`src/rtl/fetch_sequencer.sv`:
```
`default_nettype none
// ============================================================================
// Module      : fetch_sequencer
// Description : Instruction-fetch sequencer for the 5-stage RV32 pipeline.
//               Owns the fetch PC, drives a single-outstanding req/gnt/rvalid
//               instruction-memory port, applies Execute redirects, honours
//               Decode stalls and drives the IF/ID register with a valid bit.
// Ports       : clk, rst_n            - clock, synchronous active-low reset
//               PCSrcE, PCTargetE     - redirect request / target from Execute
//               StallD                - Decode stall (hold IF/ID)
//               imem_req, imem_addr   - fetch request / address
//               imem_gnt              - request accepted (req&gnt = handshake)
//               imem_rvalid, imem_rdata - response valid / instruction
//               InsD, PC_D, PC_4D, ValidD - IF/ID register contents
// Revision    : 1.0 - initial release
// ============================================================================
module fetch_sequencer #(
  parameter int                    ADDR_WIDTH = 32,
  parameter int                    DATA_WIDTH = 32,
  parameter logic [ADDR_WIDTH-1:0] RESET_PC   = '0,
  parameter logic [DATA_WIDTH-1:0] NOP_INSN   = 32'h0000_0013
) (
  input  logic                  clk,
  input  logic                  rst_n,
  input  logic                  PCSrcE,
  input  logic [ADDR_WIDTH-1:0] PCTargetE,
  input  logic                  StallD,
  output logic                  imem_req,
  output logic [ADDR_WIDTH-1:0] imem_addr,
  input  logic                  imem_gnt,
  input  logic                  imem_rvalid,
  input  logic [DATA_WIDTH-1:0] imem_rdata,
  output logic [DATA_WIDTH-1:0] InsD,
  output logic [ADDR_WIDTH-1:0] PC_D,
  output logic [ADDR_WIDTH-1:0] PC_4D,
  output logic                  ValidD
);

  typedef enum logic [1:0] {
    S_IDLE = 2'd0,
    S_REQ  = 2'd1,
    S_WAIT = 2'd2,
    S_HOLD = 2'd3
  } state_t;

  localparam logic [ADDR_WIDTH-1:0] c_pc_step = ADDR_WIDTH'(4);

  state_t                r_state;
  logic [ADDR_WIDTH-1:0] r_pc;
  logic                  r_kill;   // in-flight response belongs to a redirected-away path
  logic [DATA_WIDTH-1:0] r_buf;    // response parked while IF/ID is blocked

  logic                  w_can_load;
  logic [ADDR_WIDTH-1:0] w_pc_plus4;
  logic                  w_load_wait;
  logic                  w_load_hold;
  logic                  w_load;
  logic [DATA_WIDTH-1:0] w_load_data;

  // Request and address come straight from flops, so they are glitch-free.
  assign imem_req  = (r_state == S_REQ);
  assign imem_addr = r_pc;

  // A bubble in IF/ID may be overwritten even while Decode is stalled.
  assign w_can_load  = !StallD || !ValidD;
  assign w_pc_plus4  = r_pc + c_pc_step;
  assign w_load_wait = (r_state == S_WAIT) && imem_rvalid && !r_kill && !PCSrcE && w_can_load;
  assign w_load_hold = (r_state == S_HOLD) && !PCSrcE && w_can_load;
  assign w_load      = w_load_wait || w_load_hold;
  assign w_load_data = (r_state == S_HOLD) ? r_buf : imem_rdata;

  always_ff @(posedge clk) begin
    if (!rst_n) begin
      r_state <= S_IDLE;
      r_pc    <= RESET_PC;
      r_kill  <= 1'b0;
      r_buf   <= NOP_INSN;
      InsD    <= NOP_INSN;
      PC_D    <= '0;
      PC_4D   <= '0;
      ValidD  <= 1'b0;
    end else begin
      // ---------------- fetch control ----------------
      case (r_state)
        S_IDLE: r_state <= S_REQ;
        S_REQ: begin
          // No handshake yet, so the address may still move on a redirect.
          if (PCSrcE) r_pc <= PCTargetE;
          if (imem_gnt) begin
            r_state <= S_WAIT;
            r_kill  <= PCSrcE;
          end
        end
        S_WAIT: begin
          if (PCSrcE) r_pc <= PCTargetE;
          if (imem_rvalid) begin
            r_kill <= 1'b0;
            if (r_kill || PCSrcE) begin
              r_state <= S_REQ;
            end else if (w_can_load) begin
              r_pc    <= w_pc_plus4;
              r_state <= S_REQ;
            end else begin
              r_buf   <= imem_rdata;
              r_state <= S_HOLD;
            end
          end else if (PCSrcE) begin
            r_kill <= 1'b1;
          end
        end
        S_HOLD: begin
          if (PCSrcE) begin
            r_pc    <= PCTargetE;
            r_state <= S_REQ;
          end else if (w_can_load) begin
            r_pc    <= w_pc_plus4;
            r_state <= S_REQ;
          end
        end
        default: r_state <= S_IDLE;
      endcase

      // ---------------- IF/ID register ----------------
      // Redirect flush wins over both a load and a Decode stall.
      if (PCSrcE) begin
        ValidD <= 1'b0;
        InsD   <= NOP_INSN;
      end else if (w_load) begin
        InsD   <= w_load_data;
        PC_D   <= r_pc;
        PC_4D  <= w_pc_plus4;
        ValidD <= 1'b1;
      end else if (!(StallD && ValidD)) begin
        ValidD <= 1'b0;
        InsD   <= NOP_INSN;
      end
    end
  end

`ifndef SYNTHESIS
  // Once raised, a request stays up with a stable address until accepted,
  // unless a redirect moves it before the handshake. Responses arriving
  // outside WAIT are tolerated and dropped (stale data after a reset).
  a_req_stable : assert property (@(posedge clk)
    (rst_n && imem_req && !imem_gnt && !PCSrcE) |=> (imem_req && $stable(imem_addr)));
`endif

endmodule
`default_nettype wire
```
`config.mk`:
```
export PLATFORM = asap7
export DESIGN_NAME = fetch_sequencer
export DESIGN_NICKNAME = d
export VERILOG_FILES = /design/src/rtl/fetch_sequencer.sv
export SDC_FILE = /design/constraint.sdc
export NUM_CORES = 1
export LEC_CHECK = 0
export BUFFER_PORTS_ARGS = -buffer_cell BUFx2_ASAP7_75t_R
export CAP_MARGIN = 20
export CORE_ASPECT_RATIO = 2
export CORE_UTILIZATION = 60
export CORNER = TC
export DETAILED_ROUTE_END_ITERATION = 10
export GPL_TIMING_DRIVEN = 0
export PLACE_DENSITY = 0.84
export REMOVE_ABC_BUFFERS = 1
export SYNTH_ARGS = -nofsm -noshare
export SYNTH_HDL_FRONTEND = slang
export SYNTH_SLANG_ARGS = --single-unit
export TNS_END_PERCENT = 100
```
`constraint.sdc`:
```
# times in ps, capacitances in fF
create_clock -name clk -period 720 [get_ports clk]
set_clock_uncertainty 5 [all_clocks]
set_input_delay 108 -clock clk [delete_from_list [all_inputs] [get_ports clk]]
set_output_delay 108 -clock clk [all_outputs]
set_load 10 [all_outputs]
```
# --- Word-level counts from Yosys, hierarchy flattened ---
# Cells that the tools add are included.
op_classes:
  reduce_logical: 23
  n_mux: 23
  n_addsub: 1
  eq_ne: 8
  bitwise_logic: 4
ops:
  columns: ["cell", "count"]
  rows:
  - ["two-way mux 32 bit", 9]
  - ["one-hot mux 32 bit (3 select lines)", 1]
  - ["adder 32 x 3 -> 32 bit (second input constant)", 1]
  - ["two-way mux 2 bit", 6]
  - ["one-hot mux 2 bit (4 select lines)", 1]
  - ["logical AND 1 bit", 7]
  - ["!= test 3 bit (second input constant)", 2]
  - ["AND reduction 3 bit", 2]
  - ["two-way mux 1 bit", 5]
  - ["equality test 2 bit (second input constant)", 2]
  - ["zero test 1 bit", 4]
  - ["!= test 2 bit (second input constant)", 2]
  - ["inverter 1 bit", 4]
  - ["AND reduction 2 bit", 2]
  - ["AND reduction 4 bit", 1]
  - ["logical OR 1 bit", 3]
  - ["nonzero test 3 bit", 1]
  - ["equality test 2 x 1 -> 1 bit (second input constant)", 1]
  - ["zero test 2 bit", 1]
  - ["!= test 2 x 1 -> 1 bit (second input constant)", 1]
  - ["one-hot mux 1 bit (2 select lines)", 1]
  - ["nonzero test 2 bit", 1]
  - ["OR reduction 2 bit", 1]
word_totals:
  output_inout_bits: 130
  regBits: 164
  wordCells: 67

# --- Logic depth before layout (Yosys ltp) ---
# Gate-level depths: netlist (run 1).
logic_depth:
  ltp_word: 7
  ltp_mapped: 8
  mapped_depth_nobuf: 5

# --- Worst setup path before layout (run 1) ---
# OpenSTA, ideal clock, no wires.
synth_path:
  path_type: "input to register"
  from: "input port StallD"
  to: "register r_buf[10]"
  n_path_buf: 3
  cell_stages: 7
  setup_slack_ps: 391.6
  arrival_ps: 303.3
  cell_sequence: "BUFx2 NAND2x1 OR4x1 BUFx2 BUFx2 NAND2x1 OA211x2"
synth_via:
  elab_chain_len: 4
synth_rtl:
  columns: ["item", "line_no", "source"]
  rows:
  - ["from (decl)", "27", "input logic StallD,"]
  - ["zero test 1 bit", "65", "assign w_can_load = !StallD || !ValidD;"]
  - ["logical OR 1 bit", "65", null]
  - ["inverter 1 bit (no source line)", null, null]
  - ["AND reduction 4 bit (no source line)", null, null]
  - ["to (signal assigned)", "104", "r_buf <= imem_rdata;"]
  - ["to (decl)", "51", "logic [DATA_WIDTH-1:0] r_buf;"]
# Every way passes these cells.
# A chain may end at the register's enable or synchronous reset.

# --- Worst setup path in the final report (run 1) ---
layout_path:
  from: "register ValidD"
  to: "register r_buf[7]"
layout_via:
  elab_chain_len: 4
layout_rtl:
  columns: ["item", "line_no", "source"]
  rows:
  - ["from (decl)", "36", "output logic ValidD"]
  - ["from (signal assigned)", "81", "ValidD <= 1'b0;"]
  - ["from (signal assigned)", "126", "ValidD <= 1'b0;"]
  - ["from (signal assigned)", "132", "ValidD <= 1'b1;"]
  - ["zero test 1 bit", "65", null]
  - ["logical OR 1 bit", "65", null]
  - ["inverter 1 bit (no source line)", null, null]
  - ["AND reduction 4 bit (no source line)", null, null]
# Every way passes these cells.

==> impl_metrics.py, run 1 <==
metrics = {
    "status": {
        "status": "finished clean",
    },
    "die": {
        "die-area_um2": 264,
        "coreArea_um2": 196,
        "die_x_um": 12.0,
        "start_util": 0.613,
        "io_pins": 200,
        "core.rowCount": 73,
        "die_h_um": 22.0,
    },
    "clock_network": {
        "cts_root_buffer": "BUFx4",
        "cts_hold_buffers": 0,
        "cts_resized": 0,
        "clk_pin_slew_ps": 17,
        "worst_skew_pair.late_latency_ps": 88,
        "cts_made_buffers": 17,
        "clkSinkCount": 162,
        "cts_tree": "done",
        "clockBufferDepth": 2,
        "htree_levels": 4,
        "cts_setup_buffers": 0,
    },
    "sta": {
        "setup_viol": 0,
        "hold_viol_final": 0,
        "rsz0062_at_grt": "false",
        "setup_ws_ps": 134,
        "layout_min_cycle_time_ps": 586,
        "relSlewSlack": 0.0622,
        "setup_tns_ps": 0,
        "fin_worst_hold_slack_ps": 43.1,
        "min_period_over_period": 0.814,
        "worst_pin_slew_ps": 300,
        "slew_violations": 0,
        "fmax_ghz": 1.71,
    },
    "critical_path": {
        "critPathLaunchType": "register",
        "cp_max_fo": 39,
        "cp.required_ps": 786,
        "cp.arrival_ps": 652,
        "crit_type": "reg -> reg",
        "cp-end-kind": "register",
    },
    "finish": {
        "finalNonFillerCells": 1267,
        "drive_gt1_frac": 0.417,
        "seq_area_um2": 47.2,
        "area_growth_pct": 17.2,
        "fin_area_um2": 141,
        "nFillCells": 1058,
        "multiInputGateArea_um2": 60.7,
        "n_antenna_cell": 0,
        "layout.nets": 1179,
        "final_core_util": 0.719,
    },
    "synth": {
        "netlist_instances": 964,
        "netlist_area_um2": 120,
        "syn_area_per_cell_um2": 0.125,
        "yosysWarnings": 1,
        "ys.flop_type": "DFFHQNx1",
        "async_flop_share": 0,
        "ys_seq_elements": 162,
        "ys_seq_area_frac": 0.393,
        "synth_cell_types": 36,
    },
    "route": {
        "routed_via_density": 7.32,
        "routed_wl_um": 2800,
        "drt_iter0_drc": 162,
        "drtPass1Iterations": 4,
        "drtAntennaViolNets": 0,
        "drc": 0,
        "wl_per_cell_um": 2.21,
        "vias": 9271,
    },
    "place": {
        "post-dp-hpwl_um": 1990,
        "dp_cells": 1234,
        "postPlaceCellArea_um2": 135,
        "place_ws_ps": 141,
        "port_buffers": 199,
        "gp_congestion": 0.573,
    },
    "global_routing": {
        "grt_util_m2": 0.226,
        "overflow": 0,
        "gr-usage-m3": 0.285,
        "grt_busiest_layer": "M3",
        "first_global_vias": 8664,
        "grt_max_degree": 66,
        "grt_use_total": 0.126,
        "grt_pass1_wl_um": 4300,
        "grt_util_m4": 0.0425,
    },
    "power": {
        "power_density_mw_per_mm2": 4590,
        "p_leak_nw": 137,
        "design_power_total_mw": 0.647,
        "peakVddDrop_uv": 2830,
    },
    "worst_hold_path": {
        "hold_path_class": "in -> reg",
    },
    "job": {
        "maxCapViolations": 0,
    },
}
worst paths after layout:
kind | from | to | slack, ps | cells after the start
setup / recovery | ValidD$_SDFFE_PP0P_ | r_buf[7]$_SDFFE_PN0P_ | 134 | 8
hold / removal | PCTargetE[16] | imem_addr[16]$_SDFFE_PN0P_ | 43 | 3
setup reg to reg | ValidD$_SDFFE_PP0P_ | r_buf[7]$_SDFFE_PN0P_ | 134 | 8
hold reg to reg | PC_4D[19]$_SDFFE_PN0P_ | PC_4D[19]$_SDFFE_PN0P_ | 55 | 1
logic make-up after synthesis:
logic type,after synthesis,share of synthesized area
buffers and inverters,216,0.101
DFF,162,0.393
xor gates and xnor gates,12,0.0161
AOI/OAI and AO/OA,276,0.268
and+or+nand+nor,298,0.222
worst max-delay path, cell delays in order (launching register included):
cell,delay [ps]
DFFHQNx1,48
INVx1,130
NAND2x1,142
OR4x1,85
BUFx10,38
BUFx10,31
BUFx10,30
NAND2x1,13
OA211x2,28
state kept, by name (all words and copies together), names as in the netlist:
name and flops:
PC_D 32, ValidD 1, PC_4D 30, r_buf 32, r_state 2, imem_addr 32
r_kill 1, InsD 32
cells in the mapped netlist, types with 5 or more instances:
cell type    n  area [um2]
DFFHQNx1   162        47.2
INVx1      133        5.82
OA211x2     97        11.3
NAND2x1     91        7.96
BUFx2       77        5.61
AND3x1      72        6.30
OA21x2      65        6.63
AO21x1      48        4.20
NOR2x1      41        3.59
OR3x1       31        2.71
AND2x2      24        2.10
OR2x2       15        1.31
AO32x1      13        1.52
OR4x1       13        1.33
AOI221x1    11        2.25
XNOR2x2     10        1.60
OAI21x1      8       0.933
AOI21x1      7       0.816
AOI211x1     6        1.05
AO222x2      5       0.875
AO22x1       5       0.656
metal layers:
metal	up-vias	wire length, um
M5	0	165
M4	133	239
M6	0	0
M7	-	0
M3	561	1520
M2	4990	876
M1	3587	-
cell usage in the layout (no fill, tap or decap), types with 3 or more instances in the layout:
cell        n
AND3x1     72
AO32x1     13
AO22x1      5
XNOR2x2    10
BUFx16f     3
OR3x1      31
OAI21x1     8
AO21x1     48
AOI22x1     3
BUFx10     23
OA211x2    97
DFFHQNx1  162
OR4x1      13
OA21x2     65
OR2x2      15
AOI211x1    6
AO221x1     3
NOR2x1     41
AOI21x1     7
NAND2x1    91
AO222x2     5
INVx1     133
OA31x2      3
AOI221x1   11
BUFx4f      5
AND2x2     24
BUFx2     199
layout make-up:
| class | instances | share of cell area |
|---|---|---|
| clock inverter | 4 | 0.00259 |
| sequential | 162 | 0.336 |
| multi-input combinational | 586 | 0.432 |
| inverter | 133 | 0.0413 |
| clock buffer | 27 | 0.0361 |
| timing repair buffer | 209 | 0.122 |
| tap | 146 | 0.0303 |
power breakdown:
group          total [mW]  internal [mW]  leakage [nW]  switching, mW
combinational       0.110         0.0395          93.9         0.0705
sequential          0.289          0.280          35.6        0.00859
clock               0.248          0.145          7.85          0.103
Power figures use the tool's default switching activity.
==> run 2: changes to the inputs <==
--- a/config.mk
+++ b/config.mk
@@ -8,11 +8,11 @@
 export BUFFER_PORTS_ARGS = -buffer_cell BUFx2_ASAP7_75t_R
 export CAP_MARGIN = 20
 export CORE_ASPECT_RATIO = 2
-export CORE_UTILIZATION = 60
+export CORE_UTILIZATION = 56
 export CORNER = TC
 export DETAILED_ROUTE_END_ITERATION = 10
 export GPL_TIMING_DRIVEN = 0
-export PLACE_DENSITY = 0.84
+export PLACE_DENSITY = 0.79
 export REMOVE_ABC_BUFFERS = 1
 export SYNTH_ARGS = -nofsm -noshare
 export SYNTH_HDL_FRONTEND = slang
==> constraint.sdc (replaced) <==
# times in ps, capacitances in fF
create_clock -name clk -period 580 [get_ports clk]
set_clock_uncertainty 5 [all_clocks]
set_input_delay 87 -clock clk [delete_from_list [all_inputs] [get_ports clk]]
set_output_delay 87 -clock clk [all_outputs]
set_load 10 [all_outputs]
==> run 2 against run 1 <==
  * Core utilization down 5.3 points
  * Global-route usage decreased by 0.51 points
  * Combinational power increased by 25%
  * Design area about the same
  * Fmax rose by 29%
  * Die area is 6.2% higher
  * Clock power is 15% higher
  * Worst setup slack got worse by 7.0 ps
  * Sequential share of layout area about the same
==> impl_metrics.py, run 2 (synthesis gave the netlist of run 1 again) <==
metrics = {
    "global_routing": {
        "grt_max_degree": 66,
        "first_global_vias": 8635,
        "grt_pass1_wl_um": 4310,
        "grt_use_total": 0.121,
        "overflow": 0,
    },
    "die": {
        "die_h_um": 22.7,
        "core.rowCount": 76,
        "die_x_um": 12.4,
        "io_pins": 200,
        "start_util": 0.568,
        "die-area_um2": 281,
        "coreArea_um2": 212,
    },
    "sta": {
        "setup_tns_ps": 0,
        "hold_viol_final": 0,
        "min_period_over_period": 0.781,
        "slew_violations": 0,
        "relSlewSlack": 0.368,
        "rsz0062_at_grt": "false",
        "setup_viol": 0,
        "worst_pin_slew_ps": 202,
        "layout_min_cycle_time_ps": 453,
        "fmax_ghz": 2.21,
    },
    "power": {
        "p_leak_nw": 138,
        "peakVddDrop_uv": 2550,
        "design_power_total_mw": 0.779,
        "power_density_mw_per_mm2": 5530,
    },
    "clock_network": {
        "cts_hold_buffers": 0,
        "clk_pin_slew_ps": 17,
        "worst_skew_pair.late_latency_ps": 87,
        "cts_root_buffer": "BUFx4",
        "clkSinkCount": 162,
        "htree_levels": 4,
        "cts_made_buffers": 17,
        "cts_tree": "done",
        "clockBufferDepth": 2,
    },
    "critical_path": {
        "critPathLaunchType": "register",
        "crit_type": "reg -> reg",
        "cp-end-kind": "register",
        "cp.arrival_ps": 519,
        "cp_max_fo": 34,
        "cp.required_ps": 646,
    },
    "route": {
        "drc": 0,
        "vias": 9286,
        "routed_wl_um": 2800,
        "drtPass1Iterations": 4,
        "drtAntennaViolNets": 0,
        "drt_iter0_drc": 193,
        "routed_via_density": 7.29,
        "dr_wl_m4_um": 271,
        "detailroute.wirelength.m3_um": 1520,
        "wl_per_cell_um": 2.20,
        "wl_m2_um": 883,
    },
    "finish": {
        "n_antenna_cell": 0,
        "final_core_util": 0.665,
        "area_growth_pct": 17.3,
        "drive_gt1_frac": 0.418,
        "mostFrequentLayoutCells": "BUFx2 (200), DFFHQNx1 (162), INVx1 (133), OA211x2 (97), NAND2x1 (90)",
        "layout.nets": 1181,
        "fin_area_um2": 141,
        "nFillCells": 1115,
        "final_common_cell": "BUFx2",
    },
    "place": {
        "gp_congestion": 0.578,
        "post-dp-hpwl_um": 1990,
        "postPlaceCellArea_um2": 135,
        "port_buffers": 199,
    },
    "status": {
        "status": "finished clean",
    },
    "worst_hold_path": {
        "hold_path_class": "in -> reg",
    },
    "job": {
        "maxCapViolations": 0,
    },
}
-- run 2: changes by cell type in the layout (fill, tap and decap cells not counted) --
cell | previous run | this run
BUFx4f | 5 | 2
BUFx10 | 23 | 24
BUFx12 | 1 | 0
BUFx16f | 3 | 4
BUFx2 | 199 | 200
BUFx24 | 2 | 1
BUFx6f | 0 | 1
INVx3 | 2 | 3
INVx5 | 1 | 2
NAND2x1 | 91 | 90
NAND2x2 | 0 | 1
-- run 2: cell type report --
type                       count  area [um2]  area share
clock buffer                  24        4.36      0.0310
clock inverter                 6       0.539     0.00383
inverter                     133        5.82      0.0413
multi-input combinational    586        60.8       0.432
sequential                   162        47.2       0.335
tap                          152        4.43      0.0315
timing repair buffer         211        17.7       0.125
-- run 2: metal layers --
layer,global-route usage,up-vias,share of wire
M1,-,3590,-
M2,0.222,4989,0.32
M3,0.274,584,0.54
M4,0.0474,123,0.097
M5,0.0405,0,0.044
M6,0,0,0
M7,0,-,0
-- run 2: metrics by stage --
| stage | std cells | hold slack [ps] | setup slack (ps) |
|---|---|---|---|
| finish | 1274 | 22.8 | 127 |
| global route | 1274 | 18.2 | 110 |
| CTS | 1270 | 20.6 | 38.8 |
| detailed placement | 1240 | 53.1 | -16.5 |
| global placement | 1232 | 53.3 | -299 |
| floorplan | 881 | 51.3 | -140 |
-- run 2: worst paths after layout --
check / cells past startpoint / slack, ps / endpoint / startpoint
max: 10 / 127 / r_buf[30]$_SDFFE_PN0P_ / ValidD$_SDFFE_PP0P_
min: 3 / 23 / imem_addr[14]$_SDFFE_PN0P_ / PCTargetE[14]
max reg2reg: 10 / 127 / r_buf[30]$_SDFFE_PN0P_ / ValidD$_SDFFE_PP0P_
min reg2reg: 1 / 54 / PC_4D[19]$_SDFFE_PN0P_ / PC_4D[19]$_SDFFE_PN0P_
-- run 2: worst max-delay path: stages, from the launching register on --
cell	delay [ps]
DFFHQNx1	48
INVx1	36
BUFx10	41
BUFx10	29
NAND2x2	45
OR4x1	78
BUFx10	41
BUFx10	31
BUFx6f	29
NAND2x1	13
OA211x2	28
-- run 2: power by group --
group	total, mW	switching, mW	internal [mW]
clock network	0.284	0.127	0.157
logic	0.137	0.0875	0.0494
registers	0.358	0.0106	0.348
-- run 2: timing repair --
action	CTS	global route
setup buffers	0	0
endpoints found under the setup margin	8	0
resized for setup	1	0
==> run 3: changes to the inputs <==
--- a/config.mk
+++ b/config.mk
@@ -5,14 +5,15 @@
 export SDC_FILE = /design/constraint.sdc
 export NUM_CORES = 1
 export LEC_CHECK = 0
+export ABC_AREA = 1
 export BUFFER_PORTS_ARGS = -buffer_cell BUFx2_ASAP7_75t_R
 export CAP_MARGIN = 20
 export CORE_ASPECT_RATIO = 2
-export CORE_UTILIZATION = 56
+export CORE_UTILIZATION = 51
 export CORNER = TC
 export DETAILED_ROUTE_END_ITERATION = 10
 export GPL_TIMING_DRIVEN = 0
-export PLACE_DENSITY = 0.79
+export PLACE_DENSITY = 0.76
 export REMOVE_ABC_BUFFERS = 1
 export SYNTH_ARGS = -nofsm -noshare
 export SYNTH_HDL_FRONTEND = slang
==> constraint.sdc (replaced) <==
# times in ps, capacitances in fF
create_clock -name clk -period 370 [get_ports clk]
set_clock_uncertainty 5 [all_clocks]
set_input_delay 55.5 -clock clk [delete_from_list [all_inputs] [get_ports clk]]
set_output_delay 55.5 -clock clk [all_outputs]
set_load 10 [all_outputs]
==> run 3 against run 2 <==
  * Sequential share of layout area is 1.8 points lower
  * Wire length increased by 1.0%
  * Global-route usage decreased by 0.86 points
  * Combinational power rose by 120%
==> impl_metrics.py, run 3 <==
metrics = {
    "status": {
        "status": "finished clean",
    },
    "synth": {
        "yosysTopAreaCell": "DFFHQNx1",
        "netlist_top_cells_count": "DFFHQNx1 (162), INVx1 (150), AO21x1 (119)",
        "ys.flop_type": "DFFHQNx1",
        "syn_area_per_cell_um2": 0.120,
        "netlist_instances": 1016,
        "synth.area.top_cells": "DFFHQNx1 (39%), OA21x2 (8.7%), AO21x1 (8.5%), NAND2x1 (6.7%), INVx1 (5.4%)",
        "async_flop_share": 0,
        "synth_most_common_cell": "DFFHQNx1",
        "ys_seq_elements": 162,
        "yosysWarnings": 1,
        "synth_cell_types": 31,
        "ys_seq_area_frac": 0.387,
        "yosysTopAreaCellShare": 0.387,
        "netlist_area_um2": 122,
    },
    "finish": {
        "n_antenna_cell": 0,
        "final_core_util": 0.633,
        "finalNonFillerCells": 1375,
        "fin_area_um2": 149,
        "mostFrequentLayoutCells": "BUFx2 (208), DFFHQNx1 (160), INVx1 (144), AO21x1 (118), OA21x2 (104)",
        "final_common_cell": "BUFx2",
        "area_growth_pct": 22.2,
        "drive_gt1_frac": 0.410,
        "layout.nets": 1272,
    },
    "sta": {
        "relSlewSlack": 0.282,
        "slew_violations": 0,
        "min_period_over_period": 0.993,
        "fmax_ghz": 2.72,
        "hold_viol_final": 0,
        "layout_min_cycle_time_ps": 367,
        "setup_viol": 0,
        "setup_tns_ps": 0,
        "worst_pin_slew_ps": 230,
        "setup_ws_ps": 2.55,
        "fin_worst_hold_slack_ps": 3.95,
    },
    "route": {
        "drtAntennaViolNets": 0,
        "drtPass1Iterations": 4,
        "vias": 9140,
        "wl_per_cell_um": 2.06,
        "drc": 0,
        "routed_wl_um": 2830,
        "drt_iter0_drc": 114,
        "routed_via_density": 6.65,
    },
    "worst_hold_path": {
        "worstHoldStart": "imem_rdata[3]",
        "hold-path-cell-count": 2,
        "hold_path_class": "in -> reg",
        "hold_end": "r_buf[3]$_SDFFE_PN0P_",
    },
    "critical_path": {
        "critPathLaunchType": "register",
        "crit_slowest_cell": "DFFHQNx1",
        "cp-end-kind": "register",
        "cp.arrival_ps": 429,
        "cp_max_fo": 62,
        "slowest_delay_ps": 62,
        "crit_type": "reg -> reg",
        "cp.required_ps": 432,
        "r2r-start": "ValidD$_SDFFE_PP0P_",
        "crit_chain": "INVx4, AND2x4, INVx1, AND2x2, AOI21x1, NOR2x2, BUFx12f, BUFx12f, CKINVDCx10, OA21x2, OA21x2",
        "reg2reg_to": "PC_4D[5]$_SDFFE_PN0P_",
        "ff2ff_setup_slack_ps": 3,
        "reg2reg_depth": 11,
    },
    "die": {
        "die-area_um2": 309,
        "start_util": 0.518,
        "core.rowCount": 80,
        "die_x_um": 12.9,
        "die_h_um": 23.9,
        "coreArea_um2": 236,
        "io_pins": 200,
    },
    "job": {
        "maxCapViolations": 0,
    },
    "power": {
        "power_density_mw_per_mm2": 10100,
        "design_power_total_mw": 1.51,
        "p_leak_nw": 150,
        "peakVddDrop_uv": 7980,
    },
    "clock_network": {
        "htree_levels": 4,
        "worst_skew_pair.late_latency_ps": 82,
        "cts_root_buffer": "BUFx8",
        "cts_tree": "done",
        "clk_pin_slew_ps": 14,
        "clkSinkCount": 162,
        "clockBufferDepth": 2,
        "cts_made_buffers": 17,
    },
    "place": {
        "post-dp-hpwl_um": 1980,
        "dp_cells": 1314,
        "gp_congestion": 0.541,
        "place_ws_ps": -306,
        "postPlaceCellArea_um2": 138,
        "port_buffers": 199,
    },
    "global_routing": {
        "grt_max_degree": 86,
        "grt_use_total": 0.112,
        "overflow": 0,
        "grt_pass1_wl_um": 4360,
        "first_global_vias": 8742,
    },
}
-- run 3: cell types whose count changed after synthesis, sizes merged, moves of 12 or more --
cell | previous run | this run
AND2 | 24 | 55
OR3 | 32 | 3
AO21 | 48 | 119
BUF | 83 | 70
NOR2 | 41 | 70
OR2 | 15 | 3
OA211 | 97 | 31
AND3 | 72 | 40
INV | 133 | 153
AO32 | 13 | 0
OR4 | 15 | 1
AOI21 | 7 | 52
XOR2 | 1 | 16
OA21 | 65 | 104
-- run 3: layer usage --
| layer | wire [um] | share of wire | up-vias | track usage |
|---|---|---|---|---|
| M2 | 937 | 0.33 | 4873 | 0.209 |
| M7 | 0 | 0 | - | 0 |
| M4 | 253 | 0.089 | 122 | 0.0400 |
| M1 | - | - | 3647 | - |
| M3 | 1500 | 0.53 | 498 | 0.251 |
| M5 | 142 | 0.050 | 0 | 0.0424 |
| M6 | 0 | 0 | 0 | 0 |
-- run 3: worst max-delay path by stage --
stage                                end                start  slack (ps)
2_1_floorplan      PC_4D[5]$_SDFFE_PN0P_  ValidD$_SDFFE_PP0P_        -306
3_3_place_gp       PC_4D[5]$_SDFFE_PN0P_  ValidD$_SDFFE_PP0P_        -439
3_5_place_dp   imem_addr[2]$_SDFFE_PN0P_  ValidD$_SDFFE_PP0P_        -306
4_1_cts            PC_4D[6]$_SDFFE_PN0P_  ValidD$_SDFFE_PP0P_           1
5_1_grt            PC_4D[5]$_SDFFE_PN0P_  ValidD$_SDFFE_PP0P_          -2
6_report           PC_4D[5]$_SDFFE_PN0P_  ValidD$_SDFFE_PP0P_           3
-- run 3: report_power, final --
| group | internal [mW] | switching (mW) | total [mW] |
|---|---|---|---|
| logic | 0.103 | 0.197 | 0.300 |
| registers | 0.559 | 0.0181 | 0.577 |
| clock network | 0.409 | 0.223 | 0.632 |
| total | 1.07 | 0.438 | 1.51 |
-- run 3: cells by family (layout without fill, tap and decap cells) --
| family | Yosys count | after routing | share of synthesized area |
|---|---|---|---|
| simple gates | 281 | 283 | 0.210 |
| flops | 162 | 162 | 0.387 |
| xor+xnor | 17 | 17 | 0.0223 |
| buf+inv | 223 | 420 | 0.0997 |
| compound gates | 333 | 333 | 0.281 |
-- run 3: area by class of cell --
type / count / area (um2)
Fill cell: 1255 / 86.5
Multi-Input combinational cell: 633 / 63.1
Sequential cell: 162 / 47.3
Timing Repair Buffer: 234 / 19.3
Inverter: 153 / 7.26
Clock buffer: 28 / 7.22
Tap cell: 160 / 4.67
Clock inverter: 4 / 0.321
Timing Repair inverter: 1 / 0.0583
-- run 3: timing repair --
action,CTS,global route
gates cloned,3,0
endpoints found under the hold margin,8,2
setup endpoints to repair,157,68
hold buffers,8,2
pin swaps,2,3
setup buffers,9,7
resized for setup,24,6
-- run 3: worst max-delay path: cells and delay by family, from the launching register on --
| kind | cells | cell delay [ps] |
|---|---|---|
| AO/OA/AOI/OAI | 3 | 86 |
| buffers and inverters | 5 | 90 |
| AND/OR/NAND/NOR | 3 | 69 |
| flip-flops | 1 | 62 |
